### config.mk
export PLATFORM = asap7
export DESIGN_NAME = hazard_ctrl_flat
export DESIGN_NICKNAME = d
export VERILOG_FILES = /design/src/rtl/hazard_ctrl_if.sv /design/src/rtl/hazard_ctrl.sv /design/src/flat_wrapper.sv
export SDC_FILE = /design/constraint.sdc
export NUM_CORES = 1
export LEC_CHECK = 0
export BUFFER_PORTS_ARGS = -buffer_cell BUFx2_ASAP7_75t_R
export CORE_AREA = 1 1 5.1 5.3
export CORNER = BC
export CTS_BUF_LIST = BUFx2_ASAP7_75t_R
export DETAILED_ROUTE_END_ITERATION = 12
export DIE_AREA = 0 0 6.1 6.3
export HOLD_SLACK_MARGIN = 12.0
export PLACE_DENSITY = 0.67
export SYNTH_ARGS = -nofsm -noshare
export SYNTH_HDL_FRONTEND = slang
export SYNTH_SLANG_ARGS = --single-unit
### constraint.sdc
# times in ps, capacitances in fF
create_clock -name clk -period 180 [get_ports clk]
set_input_delay 9 -clock clk [delete_from_list [all_inputs] [get_ports clk]]
set_output_delay 9 -clock clk [all_outputs]
set_load 1 [all_outputs]
### src/rtl/hazard_ctrl_if.sv
// Hazard-controller handshake bundle: decode/execute observations in, pipeline
// stall/flush enables out.
interface hazard_ctrl_if #(
    parameter int OPTYPE_W = 6,
    parameter int REG_W    = 5
);
    logic [OPTYPE_W-1:0] dOptype;
    logic [REG_W-1:0]    dRd;
    logic [REG_W-1:0]    fRs1;
    logic [REG_W-1:0]    fRs2;
    logic                fUse1;
    logic                fUse2;
    logic                eRedirect;
    logic                pcStall;
    logic                fStall;
    logic                dStall;
    logic                fFlush;
    logic                dFlush;
    logic                eFlush;
    logic                busy;

    modport master (
        output dOptype, dRd, fRs1, fRs2, fUse1, fUse2, eRedirect,
        input  pcStall, fStall, dStall, fFlush, dFlush, eFlush, busy
    );

    modport slave (
        input  dOptype, dRd, fRs1, fRs2, fUse1, fUse2, eRedirect,
        output pcStall, fStall, dStall, fFlush, dFlush, eFlush, busy
    );
endinterface

### src/rtl/hazard_ctrl.sv
// Pipeline hazard controller: multi-bubble load-use, multi-cycle MDU occupancy
// of E, and branch/jump redirect flushes, with a small counter FSM.
module hazard_ctrl #(
    parameter int OPTYPE_W     = 6,
    parameter int REG_W        = 5,
    parameter int LOAD_BUBBLES = 1,
    parameter int MDU_LAT      = 4,
    parameter int MDU_OP_LO    = 36,
    parameter int MDU_OP_HI    = 43
) (
    input  logic          clk,
    input  logic          rst,
    hazard_ctrl_if.slave  hz
);
    localparam int MAX_CNT = (LOAD_BUBBLES > MDU_LAT) ? LOAD_BUBBLES : MDU_LAT;
    localparam int CNT_W   = ($clog2(MAX_CNT) < 1) ? 1 : $clog2(MAX_CNT);

    typedef enum logic [1:0] {
        IDLE    = 2'd0,
        LU_WAIT = 2'd1,
        MDU_RUN = 2'd2
    } state_t;

    state_t           state_q, state_d;
    logic [CNT_W-1:0] cnt_q, cnt_d;

    logic is_load_s, is_mdu_s, lu_hit_s;
    logic pc_stall_s, f_stall_s, d_stall_s, f_flush_s, d_flush_s, e_flush_s, busy_s;

    function automatic logic is_load_op(input logic [OPTYPE_W-1:0] op);
        return (op >= OPTYPE_W'(21)) && (op <= OPTYPE_W'(25));
    endfunction

    // Classify the ID/EX instruction and detect a dependent consumer in IF/ID.
    always_comb begin
        is_load_s = is_load_op(hz.dOptype);
        is_mdu_s  = (hz.dOptype >= OPTYPE_W'(MDU_OP_LO)) && (hz.dOptype <= OPTYPE_W'(MDU_OP_HI));
        lu_hit_s  = is_load_s && (hz.dRd != {REG_W{1'b0}}) &&
                    ((hz.fUse1 && (hz.fRs1 == hz.dRd)) || (hz.fUse2 && (hz.fRs2 == hz.dRd)));
    end

    // Next-state, counter and stall/flush enables.
    always_comb begin
        state_d    = state_q;
        cnt_d      = cnt_q;
        pc_stall_s = 1'b0;
        f_stall_s  = 1'b0;
        d_stall_s  = 1'b0;
        f_flush_s  = 1'b0;
        d_flush_s  = 1'b0;
        e_flush_s  = 1'b0;
        case (state_q)
            IDLE: begin
                if (hz.eRedirect) begin
                    f_flush_s = 1'b1;
                    d_flush_s = 1'b1;
                end else if (lu_hit_s) begin
                    pc_stall_s = 1'b1;
                    f_stall_s  = 1'b1;
                    d_flush_s  = 1'b1;
                    if (LOAD_BUBBLES > 1) begin
                        cnt_d   = CNT_W'(LOAD_BUBBLES - 2);
                        state_d = LU_WAIT;
                    end else begin
                        state_d = IDLE;
                    end
                end else if (is_mdu_s) begin
                    pc_stall_s = 1'b1;
                    f_stall_s  = 1'b1;
                    d_stall_s  = 1'b1;
                    e_flush_s  = 1'b1;
                    cnt_d      = CNT_W'(MDU_LAT - 2);
                    state_d    = MDU_RUN;
                end else begin
                    state_d = IDLE;
                end
            end
            LU_WAIT: begin
                // E holds a bubble here, so a redirect is not expected, but it still wins.
                if (hz.eRedirect) begin
                    f_flush_s = 1'b1;
                    d_flush_s = 1'b1;
                    cnt_d     = {CNT_W{1'b0}};
                    state_d   = IDLE;
                end else begin
                    pc_stall_s = 1'b1;
                    f_stall_s  = 1'b1;
                    d_flush_s  = 1'b1;
                    if (cnt_q == {CNT_W{1'b0}}) begin
                        state_d = IDLE;
                    end else begin
                        cnt_d = cnt_q - CNT_W'(1);
                    end
                end
            end
            MDU_RUN: begin
                if (cnt_q != {CNT_W{1'b0}}) begin
                    pc_stall_s = 1'b1;
                    f_stall_s  = 1'b1;
                    d_stall_s  = 1'b1;
                    e_flush_s  = 1'b1;
                    cnt_d      = cnt_q - CNT_W'(1);
                end else begin
                    state_d = IDLE;
                end
            end
            default: begin
                state_d = IDLE;
                cnt_d   = {CNT_W{1'b0}};
            end
        endcase
        busy_s = (state_q != IDLE);
        if (rst) begin
            pc_stall_s = 1'b0;
            f_stall_s  = 1'b0;
            d_stall_s  = 1'b0;
            f_flush_s  = 1'b0;
            d_flush_s  = 1'b0;
            e_flush_s  = 1'b0;
            busy_s     = 1'b0;
        end else begin
            busy_s = busy_s;
        end
    end

    // State and counter registers with synchronous reset.
    always_ff @(posedge clk) begin
        if (rst) begin
            state_q <= IDLE;
            cnt_q   <= {CNT_W{1'b0}};
        end else begin
            state_q <= state_d;
            cnt_q   <= cnt_d;
        end
    end

    assign hz.pcStall = pc_stall_s;
    assign hz.fStall  = f_stall_s;
    assign hz.dStall  = d_stall_s;
    assign hz.fFlush  = f_flush_s;
    assign hz.dFlush  = d_flush_s;
    assign hz.eFlush  = e_flush_s;
    assign hz.busy    = busy_s;
endmodule

### src/flat_wrapper.sv
// flat-port wrapper written by rule: the top's interface ports become plain ports
module hazard_ctrl_flat 
#(
    parameter int OPTYPE_W     = 6,
    parameter int REG_W        = 5,
    parameter int LOAD_BUBBLES = 1,
    parameter int MDU_LAT      = 4,
    parameter int MDU_OP_LO    = 36,
    parameter int MDU_OP_HI    = 43
)
  (clk, rst, hz_dOptype, hz_dRd, hz_fRs1, hz_fRs2, hz_fUse1, hz_fUse2, hz_eRedirect, hz_pcStall, hz_fStall, hz_dStall, hz_fFlush, hz_dFlush, hz_eFlush, hz_busy);
  hazard_ctrl_if #(.OPTYPE_W(OPTYPE_W), .REG_W(REG_W)) hz_i ();
  input  logic clk;
  input  logic rst;
  input wire logic [$bits(hz_i.dOptype)-1:0] hz_dOptype;
  input wire logic [$bits(hz_i.dRd)-1:0] hz_dRd;
  input wire logic [$bits(hz_i.fRs1)-1:0] hz_fRs1;
  input wire logic [$bits(hz_i.fRs2)-1:0] hz_fRs2;
  input wire logic [$bits(hz_i.fUse1)-1:0] hz_fUse1;
  input wire logic [$bits(hz_i.fUse2)-1:0] hz_fUse2;
  input wire logic [$bits(hz_i.eRedirect)-1:0] hz_eRedirect;
  output wire logic [$bits(hz_i.pcStall)-1:0] hz_pcStall;
  output wire logic [$bits(hz_i.fStall)-1:0] hz_fStall;
  output wire logic [$bits(hz_i.dStall)-1:0] hz_dStall;
  output wire logic [$bits(hz_i.fFlush)-1:0] hz_fFlush;
  output wire logic [$bits(hz_i.dFlush)-1:0] hz_dFlush;
  output wire logic [$bits(hz_i.eFlush)-1:0] hz_eFlush;
  output wire logic [$bits(hz_i.busy)-1:0] hz_busy;
  assign hz_i.dOptype = hz_dOptype;
  assign hz_i.dRd = hz_dRd;
  assign hz_i.fRs1 = hz_fRs1;
  assign hz_i.fRs2 = hz_fRs2;
  assign hz_i.fUse1 = hz_fUse1;
  assign hz_i.fUse2 = hz_fUse2;
  assign hz_i.eRedirect = hz_eRedirect;
  assign hz_pcStall = hz_i.pcStall;
  assign hz_fStall = hz_i.fStall;
  assign hz_dStall = hz_i.dStall;
  assign hz_fFlush = hz_i.fFlush;
  assign hz_dFlush = hz_i.dFlush;
  assign hz_eFlush = hz_i.eFlush;
  assign hz_busy = hz_i.busy;
  hazard_ctrl #(.OPTYPE_W(OPTYPE_W), .REG_W(REG_W), .LOAD_BUBBLES(LOAD_BUBBLES), .MDU_LAT(MDU_LAT), .MDU_OP_LO(MDU_OP_LO), .MDU_OP_HI(MDU_OP_HI)) u_core (.clk(clk), .rst(rst), .hz(hz_i));
endmodule
==> results of run 1 <==
## routing by layer
metal	share of wire (%)	vias to the layer above	routed length, um
M1	-	237	-
M2	33	257	42
M3	34	44	43
M4	19	19	24
M5	14	0	18
M6	0	0	0
M7	0	-	0
## worst max path at each step
stage | endpoint | cells after the start | startpoint | slack, ps
finish | hz_pcStall | 5 | u_core.state_q[1] | 11
global route | hz_pcStall | 5 | u_core.state_q[1] | 5
CTS | hz_fStall | 5 | u_core.state_q[1] | 11
detailed placement | hz_fStall | 6 | hz_dRd[4] | 38
global placement | hz_pcStall | 6 | hz_dRd[3] | 39
floorplan | hz_pcStall | 5 | u_core.state_q[1] | 30
## kinds of logic (layout without fill, tap and decap cells)
group,after synthesis,in the layout,synth area share [%]
xor+xnor,12,12,34.1
buf+inv,10,47,8.72
simple gates,11,11,20.3
flops,3,3,15.4
compound gates,11,11,21.5
## critical path, stage by stage, from the launching register on
cell and delay (ps):
DFFHQNx1 39, BUFx3 18, AND5x1 28, OA211x2 21
AO21x2 16, BUFx2 13
## state kept, by name, indices dropped and copies added (netlist names)
signal	cells
u_core.cnt_q	2
u_core.state_q	1
## final cells by class
type / count / area [sq um] / area share (%)
inverter: 8 / 0.350 / 3.77
timing repair buffer: 35 / 2.57 / 27.7
sequential: 3 / 0.875 / 9.43
clock buffer: 4 / 0.292 / 3.14
tap: 30 / 0.875 / 9.43
multi-input combinational: 34 / 4.32 / 46.5
## repair_timing
item / CTS / global route
setup buffers: 0 / 0
hold endpoints to repair: 3 / 0
hold buffers: 2 / 0
## through the flow
stage	cells	hold slack, ps	power [uW]	cell area [sq um]
after floorplan	47	3.73	51.7	5.69
after global placement	108	21.8	71.2	8.84
after detailed placement	108	21.8	71.3	8.84
after CTS	114	14.5	114	9.27
after global routing	114	14.4	118	9.27
final	114	14.5	113	9.27
## power by group
part	leakage (uW)	total (uW)	internal, uW	switching [uW]
registers	0.000494	26.9	26.3	0.592
logic	0.00525	44.6	29.6	15.0
clock network	0.000174	42.0	28.9	13.0
## cell usage in the layout, fill, tap and decap left out, drive strengths merged, types with 2 or more instances in the layout
master  instances
XNOR2          11
OA211           2
AND4            2
OR5             2
BUF            39
AO21            3
AOI21           2
AND3            3
OA21            2
INV             8
DFFHQN          3
==> reports/qor.yml, run 1 <==
run_status:
  outcome: "finished clean"
setup_path:
  reg2reg_depth: 4
  crit_path_start_kind: "register"
  end_kind: "primary output"
  rr_endpoint: "u_core.cnt_q[1]"
  reg2reg_slack_ps: 45
  crit_fanout: 5
  cp_data_required_time_ps: 171
  critPathKind: "register to primary output"
  critPathArrivalTime_ps: 160
  r2r-start: "u_core.state_q[1]"
synthesis:
  synth_area_per_cell_sq_um: 0.121
  netlist_top_cells_area: "XNOR2x2 (28%), DFFHQNx1 (15%), INVx1 (6.2%), AND3x1 (4.6%), AOI21x1 (4.1%)"
  synth.most_common_cell: "XNOR2x2"
  syn-num-nets: 73
  yosysTopAreaCell: "XNOR2x2"
  netlist_area_sq_um: 5.69
  synth_cell_types: 20
  synth-seq-cells: 3
  yosys-top-cells-count: "XNOR2x2 (10), INVx1 (8), AND3x1 (3), DFFHQNx1 (3)"
  synth_flop_cell: "DFFHQNx1"
  synthArstFlopShare_pct: 0
  yosysSeqAreaShare_pct: 15.4
  synth_cells: 47
  synth_top_area_share_pct: 28.2
  yosysWarnings: 1
timing:
  period_needed_ps: 169
  fin_tns_setup_ps: 0
  fin_ws_ps: 11.2
  final.period_utilization_pct: 93.8
  worstMarginPinSlew_ps: 29.9
  fin_skew_ps: 1.05
  fmax_ghz: 5.92
  maxSlewHeadroom_pct: 90.7
  report.final.hold_viol_count: 0
  drv_slew: 0
  finalSetupViolCount: 0
  rsz0062_at_grt: "false"
placement:
  place_congestion: 0.488
  io_buffers: 32
  dp_hpwl_um: 119
  pre_cts_ws_ps: 37.7
clocking:
  clk_pin_slew_worst_paths_ps: 7
  cts_sinks: 3
  cts_buffer_depth: 2
  h-tree-depth: 1
  cts_tree: "done"
  cts_buffers: 3
  clk_latency_ps: 25
  cts_root_buffer: "BUFx2"
  post_cts_resized: 0
cells_and_area:
  n_fill_cell: 105
  area_delta_synth_final_pct: 63.1
  n_antenna_cell: 0
  drive_above_1_share_pct: 67.9
  finish.net_count: 111
  finish.utilization_pct: 56.5
pwr:
  power_density_nw_per_um2: 12200
  leakagePower_uw: 0.00592
  ir_worst_vdd_mv: 5.78
route:
  first_pass_iters: 2
  vias: 557
  drtIter0Drc: 12
  wire_per_inst_um: 1.12
  viasPerCell: 4.89
  drt-total-wl_um: 128
  drc_errors: 0
  drtAntennaViolNets: 0
floorplan:
  core_area_sq_um: 16.4
  pin_count: 33
  core.rowCount: 15
  die_h_um: 6.30
  start_util_pct: 34.7
  die_area_sq_um: 38.4
  die_x_um: 6.10
global_routing:
  grt_util_m3_pct: 6.43
  grt_pass1_vias: 598
  m2_usage_pct: 8.76
  gr-max-usage-layer: "M2"
  grtUsagem4_pct: 4.82
  grt_overflow: 0
  grt_max_degree: 6
  grt.total_usage_pct: 4.73
  grt_pass1_wl_um: 223
min_path:
  hp-class: "input port to register"
  holdCritStartpoint: "hz_dOptype[4]"
  whs_path_depth: 3
  whs_endpoint: "u_core.state_q[1]"
run:
  drv_cap: 0
No activity file was read; power rests on OpenSTA's default activity.
==> run 2: changes to the inputs <==
--- a/config.mk
+++ b/config.mk
@@ -6,11 +6,11 @@
 export NUM_CORES = 1
 export LEC_CHECK = 0
 export BUFFER_PORTS_ARGS = -buffer_cell BUFx2_ASAP7_75t_R
-export CORE_AREA = 1 1 5.1 5.3
+export CORE_AREA = 1.5 1.5 5.6 5.8
 export CORNER = BC
 export CTS_BUF_LIST = BUFx2_ASAP7_75t_R
 export DETAILED_ROUTE_END_ITERATION = 12
-export DIE_AREA = 0 0 6.1 6.3
+export DIE_AREA = 0 0 7.1 7.3
 export HOLD_SLACK_MARGIN = 12.0
 export PLACE_DENSITY = 0.67
 export SYNTH_ARGS = -nofsm -noshare
==> constraint.sdc (replaced) <==
# times in ps, capacitances in fF
create_clock -name clk -period 160 [get_ports clk]
set_input_delay 8 -clock clk [delete_from_list [all_inputs] [get_ports clk]]
set_output_delay 8 -clock clk [all_outputs]
set_load 1 [all_outputs]
==> run 2 against run 1 <==
- hold slack better by 3.7 ps
- count of clock-buffer cells in the layout unchanged
- critical path depth unchanged
- wire length up 27%
- worst setup slack worse by 10 ps
==> reports/qor.yml, run 2 (synthesized netlist as in run 1, its figures left out) <==
min_path:
  whs_endpoint: "u_core.state_q[1]"
  hp-class: "input port to register"
  holdCritStartpoint: "rst"
  whs_path_depth: 4  # +1
floorplan:
  core_area_sq_um: 16.4  # unchanged
  die_h_um: 7.30  # +16%
  pin_count: 33  # unchanged
  start_util_pct: 34.7  # unchanged
  die_x_um: 7.10  # +16%
  die_area_sq_um: 51.8  # +35%
  core.rowCount: 15  # unchanged
setup_path:
  end_kind: "primary output"
  critPathArrivalTime_ps: 151  # -9 ps
  crit_path_start_kind: "register"
  r2r-start: "u_core.state_q[1]"
  critPathKind: "register to primary output"
  rr_endpoint: "u_core.cnt_q[1]"
  cp_data_required_time_ps: 152  # -19 ps
  reg2reg_depth: 5  # +1
  crit_fanout: 3  # -2
  reg2reg_slack_ps: 16  # -29 ps
run:
  drv_cap: 0  # unchanged
cells_and_area:
  finish.net_count: 114  # +2.7%
  top_register: "u_core.cnt_q"
  largest_reg_flops: 2  # unchanged
  top_regs: "u_core.cnt_q: 2 flops, u_core.state_q: 1 flops"
  area_delta_synth_final_pct: 68.2
  n_fill_cell: 112  # +6.7%
  n_antenna_cell: 0  # unchanged
  final_cell_mix: "BUFx2 (36), XNOR2x2 (10), INVx1 (8)"
  fin_area_sq_um: 9.56  # +3.1%
  finalNonFillerCells: 117  # +2.6%
  final_common_cell: "BUFx2"
  drive_above_1_share_pct: 69.0  # +1.1 points
placement:
  dp_hpwl_um: 149  # +25%
  dp.cells: 108  # unchanged
  io_buffers: 32  # unchanged
  place_congestion: 0.483  # -1.1%
  dpl-instance-area_sq_um: 8.84  # unchanged
pwr:
  power_density_nw_per_um2: 13600  # +11%
  ir_worst_vdd_mv: 2.90  # -50%
  switching_share_pct: 25.6  # +0.39 points
  leakagePower_uw: 0.00632  # +6.8%
  pwr-share-clk_pct: 36.8  # -0.2 points
  power_switching_uw: 33.2  # +16%
  p_total_uw: 130  # +14%
  intPower_uw: 96.5  # +14%
  p_comb_share_pct: 39.8  # +0.5 points
  seqPwrFrac_pct: 23.3  # -0.4 points
global_routing:
  grt.total_usage_pct: 4.02  # -0.71 points
  grt_overflow: 0  # unchanged
  grt_max_degree: 6  # unchanged
  grt_pass1_wl_um: 254  # +14%
  grt_pass1_vias: 631  # +5.5%
route:
  first_pass_iters: 2  # unchanged
  drtIter0Drc: 5  # -7
  drc_errors: 0  # unchanged
  vias: 583  # +4.7%
  wire_per_inst_um: 1.38  # +23%
  drtAntennaViolNets: 0  # unchanged
  viasPerCell: 4.98  # +2.0%
  drt-total-wl_um: 162  # +27%
timing:
  finalSetupViolCount: 0  # unchanged
  maxSlewHeadroom_pct: 90.8  # +0.10 points
  fin_skew_ps: 0.974  # -0.0789 ps
  report.final.hold_viol_count: 0  # unchanged
  fin_tns_setup_ps: 0  # unchanged
  fmax_ghz: 6.30
  final.period_utilization_pct: 99.3
  rsz0062_at_grt: "true"
  drv_slew: 0  # unchanged
  worstMarginPinSlew_ps: 29.6  # -0.335 ps
  period_needed_ps: 159
clocking:
  cts_buffer_depth: 2  # unchanged
  clk_latency_ps: 25  # about the same
  cts_root_buffer: "BUFx2"
  clk_pin_slew_worst_paths_ps: 8  # about the same
  h-tree-depth: 1  # unchanged
  cts_sinks: 3  # unchanged
  cts_buffers: 3  # unchanged
  cts_tree: "done"
run_status:
  outcome: "finished clean"
## run 2: worst max path at each step
stage	from	depth (start not counted)	slack, ps	end
after global routing	u_core.state_q[1]	5	-4	hz_pcStall
after global placement	u_core.state_q[1]	5	17	hz_pcStall
after CTS	u_core.state_q[1]	5	-0.4	hz_pcStall
after detailed placement	u_core.state_q[1]	5	17	hz_pcStall
after floorplan	u_core.state_q[1]	5	11	hz_pcStall
final	u_core.state_q[1]	5	1	hz_pcStall
## run 2: per-stage QoR
stage,hold slack (ps),utilization (%),setup WS [ps]
after global routing,18.5,58.3,-4.24
after detailed placement,21.1,53.9,17.5
after CTS,17.1,57.8,-0.416
after global placement,20.9,53.9,17.5
after floorplan,2.73,-,11.1
final,18.2,58.3,1.18
## run 2: cell type report
class | count | area (sq um) | share of cell area (%)
clock buffers | 4 | 0.292 | 3.05
inverters | 8 | 0.350 | 3.66
multi-input cells | 34 | 4.32 | 45.1
flip-flops and latches | 3 | 0.875 | 9.15
well taps | 30 | 0.875 | 9.15
repair buffers | 38 | 2.86 | 29.9
## run 2: power by group through the flow
stage	logic, uW	clock network, uW	registers (uW)
floorplan	27.2	0	30.9
CTS	51.6	48.6	30.2
finish	51.7	47.8	30.3
detailed placement	49.6	0	30.8
global route	53.8	50.5	30.2
global placement	49.3	0	30.8
## run 2: critical path, stage by stage (launching register included)
cell and delay, ps:
DFFHQNx1 41, INVx1 10, OR5x1 32, AOI21x1 14, AO21x2 16, BUFx3 12
## run 2: what timing repair did
item / 4_1_cts / 5_1_grt
gates resized for setup: 2 / 0
endpoints found under the hold margin: 3 / 0
gates cloned: 0 / 0
pin swaps: 2 / 2
setup buffers: 2 / 1
setup endpoints to repair: 2 / 2
hold buffers: 2 / 0
## run 2: per-layer routing
metal | routed length (um) | track usage, % | vias to the layer above | part of all wire (%)
M7 | 0 | 0 | - | 0
M6 | 0 | 0 | 0 | 0
M5 | 20 | 4.07 | 0 | 12
M4 | 18 | 2.43 | 18 | 11
M3 | 69 | 7.25 | 41 | 43
M2 | 54 | 6.37 | 282 | 33
M1 | - | - | 242 | -
==> run 3: changes to the inputs <==
==> constraint.sdc (replaced) <==
# times in ps, capacitances in fF
create_clock -name clk -period 160 [get_ports clk]
set_input_delay 8 -clock clk [delete_from_list [all_inputs] [get_ports clk]]
set_output_delay 8 -clock clk [all_outputs]
set_load 10 [all_outputs]
==> run 3 against run 2 <==
- the run now ends with setup timing unresolved
- highest routed layer unchanged
- via count is 1.7% higher
- fmax is 6.5% lower
- combinational power is 19% higher
- sequential share of layout area is 0.55 points lower
- largest power group unchanged
- sequential power hardly changed
- wire length is 1.2% lower
- critical endpoint is now hz_fStall
- worst setup slack worse by 11 ps
- hold slack worse by 0.096 ps
- non-clock buffer count is 2 higher
==> reports/qor.yml, run 3 (synthesized netlist as in run 1, its figures left out) <==
timing:
  report.final.hold_viol_count: 0  # unchanged
  fin_tns_setup_ps: -25.2  # -25.2 ps
  drv_slew: 0  # unchanged
  finalSetupViolCount: 5  # +5
  maxSlewHeadroom_pct: 89.0  # -1.8 points
  fmax_ghz: 5.89  # -6.5%
  rsz0062_at_grt: "true"
  period_needed_ps: 170  # +11.0 ps
  fin_ws_ps: -9.78  # -11.0 ps
  worstMarginPinSlew_ps: 35.3  # +5.73 ps
  fin_skew_ps: 0.806  # -0.168 ps
  final.period_utilization_pct: 106  # +6.9 points
  whs_ps: 18.1  # -0.0960 ps
setup_path:
  critPathBufInv: 2  # unchanged
  crit_family: "compound AO/OA/AOI/OAI gates"
  end_kind: "primary output"
  reg2reg_depth: 5  # unchanged
  crit_start: "u_core.state_q[1]"
  critPathArrivalTime_ps: 162  # +11 ps
  crit_slowest_cell: "DFFHQNx1"
  cp.depth: 5  # unchanged
  crit_path_end: "hz_fStall"
  slowest_delay_ps: 38  # -3 ps
  crit_path_start_kind: "register"
  crit_fanout: 3  # unchanged
  rr_endpoint: "u_core.cnt_q[1]"
  path_cells: "BUFx3 -> AND5x2 -> OA211x2 -> AO21x2 -> BUFx6f"
  critPathKind: "register to primary output"
  r2r-start: "u_core.state_q[1]"
  reg2reg_slack_ps: 19  # +3 ps
  cp_data_required_time_ps: 152  # about the same
global_routing:
  grt_overflow: 0  # unchanged
  grt_pass1_wl_um: 270  # +6.3%
  grt_max_degree: 6  # unchanged
  grt.total_usage_pct: 4.10  # +0.084 points
  grt_pass1_vias: 626  # -0.79%
clocking:
  clk_latency_ps: 25  # about the same
  clk_pin_slew_worst_paths_ps: 8  # about the same
  cts_buffer_depth: 2  # unchanged
  cts_sinks: 3  # unchanged
  cts_buffers: 3  # unchanged
  cts_tree: "done"
  h-tree-depth: 1  # unchanged
  cts_root_buffer: "BUFx2"
cells_and_area:
  top_register: "u_core.cnt_q"
  finish.net_count: 116  # +1.8%
  n_fill_cell: 99  # -12%
  drive_above_1_share_pct: 71.9  # +2.9 points
  final_cell_mix: "BUFx2 (35), XNOR2x2 (10), INVx1 (8)"
  largest_reg_flops: 2  # unchanged
  top_regs: "u_core.cnt_q: 2 flops, u_core.state_q: 1 flops"
  finalNonFillerCells: 119  # +1.7%
  regArea_sq_um: 0.875  # unchanged
  fin_area_sq_um: 10.2  # +6.4%
  area_delta_synth_final_pct: 79.0
  n_antenna_cell: 0  # unchanged
  final_common_cell: "BUFx2"
  multi_input_area_sq_um: 4.51  # +4.4%
floorplan:
  core.rowCount: 15  # unchanged
  die_h_um: 7.30  # unchanged
  die_area_sq_um: 51.8  # unchanged
  die_x_um: 7.10  # unchanged
  core_area_sq_um: 16.4  # unchanged
  start_util_pct: 34.7  # unchanged
  pin_count: 33  # unchanged
placement:
  dp_hpwl_um: 145  # -2.8%
  place_congestion: 0.475  # -1.7%
  pre_cts_ws_ps: 4.52  # -12.9 ps
  dp.cells: 109  # +0.93%
  io_buffers: 32  # unchanged
  dpl-instance-area_sq_um: 8.92  # +0.99%
route:
  drtIter0Drc: 23  # +18
  vias: 593  # +1.7%
  wire_per_inst_um: 1.34  # -2.9%
  drt-total-wl_um: 160  # -1.2%
  drtAntennaViolNets: 0  # unchanged
  first_pass_iters: 2  # unchanged
  drc_errors: 0  # unchanged
  viasPerCell: 4.98  # about the same
run_status:
  violations: "setup timing"
  outcome: "complete, but fails checks"
pwr:
  power_density_nw_per_um2: 13700  # +1.1%
  ir_worst_vdd_mv: 5.18  # +79%
  leakagePower_uw: 0.00722  # +14%
min_path:
  hp-class: "input port to register"
run:
  drv_cap: 0  # unchanged
run 3: changes by cell type in the layout (fill, tap and decap cells not counted), sizes merged:
cell,before,now
BUF,42,44
run 3: metal layers:
metal  share of wire (%)  track usage (%)  wire [um]
M4                    11             2.11         17
M7                     0                0          0
M6                     0                0          0
M3                    41             7.31         65
M2                    35             7.62         56
M5                    13             3.31         20
run 3: how the worst min path moves through the flow:
stage                       start                 to  slack (ps)  depth (start not counted)
global route                  rst  u_core.state_q[1]          19                          4
floorplan                     rst  u_core.state_q[1]           3                          1
detailed placement            rst  u_core.state_q[1]          21                          2
global placement              rst  u_core.state_q[1]          22                          2
CTS                 hz_dOptype[4]  u_core.state_q[1]          14                          3
finish                        rst  u_core.state_q[1]          18                          4
run 3: final cells by class:
| type | instances | share of cell area (%) |
|---|---|---|
| Timing Repair Buffer | 40 | 32.2 |
| Sequential cell | 3 | 8.60 |
| Multi-Input combinational cell | 34 | 44.3 |
| Inverter | 8 | 3.44 |
| Clock buffer | 4 | 2.87 |
| Tap cell | 30 | 8.60 |
run 3: through the flow:
step	utilization, %	total power (uW)
after global routing	62.0	144
after detailed placement	54.4	87.8
after CTS	60.0	139
after global placement	54.4	87.4
final	62.0	140
after floorplan	-	65.2
run 3: worst min-delay path: stages:
cell	delay (ps)
BUFx2	10
BUFx2	15
BUFx2	14
AOI21x1	6
run 3: power by group:
group	internal, uW	total (uW)	switching (uW)	leakage [uW]
combinational	36.4	61.4	25.0	0.00655
clock	32.6	48.0	15.3	0.000174
sequential	29.6	30.2	0.662	0.000494
total	98.6	140	41.0	0.00722
run 3: repair_timing:
| action | 4_1_cts | 5_1_grt |
|---|---|---|
| endpoints found under the hold margin | 3 | 0 |
| setup buffers | 1 | 3 |
| gates resized for setup | 10 | 3 |
| pin swaps | 3 | 1 |
| cloned | 0 | 0 |
| endpoints found under the setup margin | 5 | 5 |
| hold buffers | 2 | 0 |
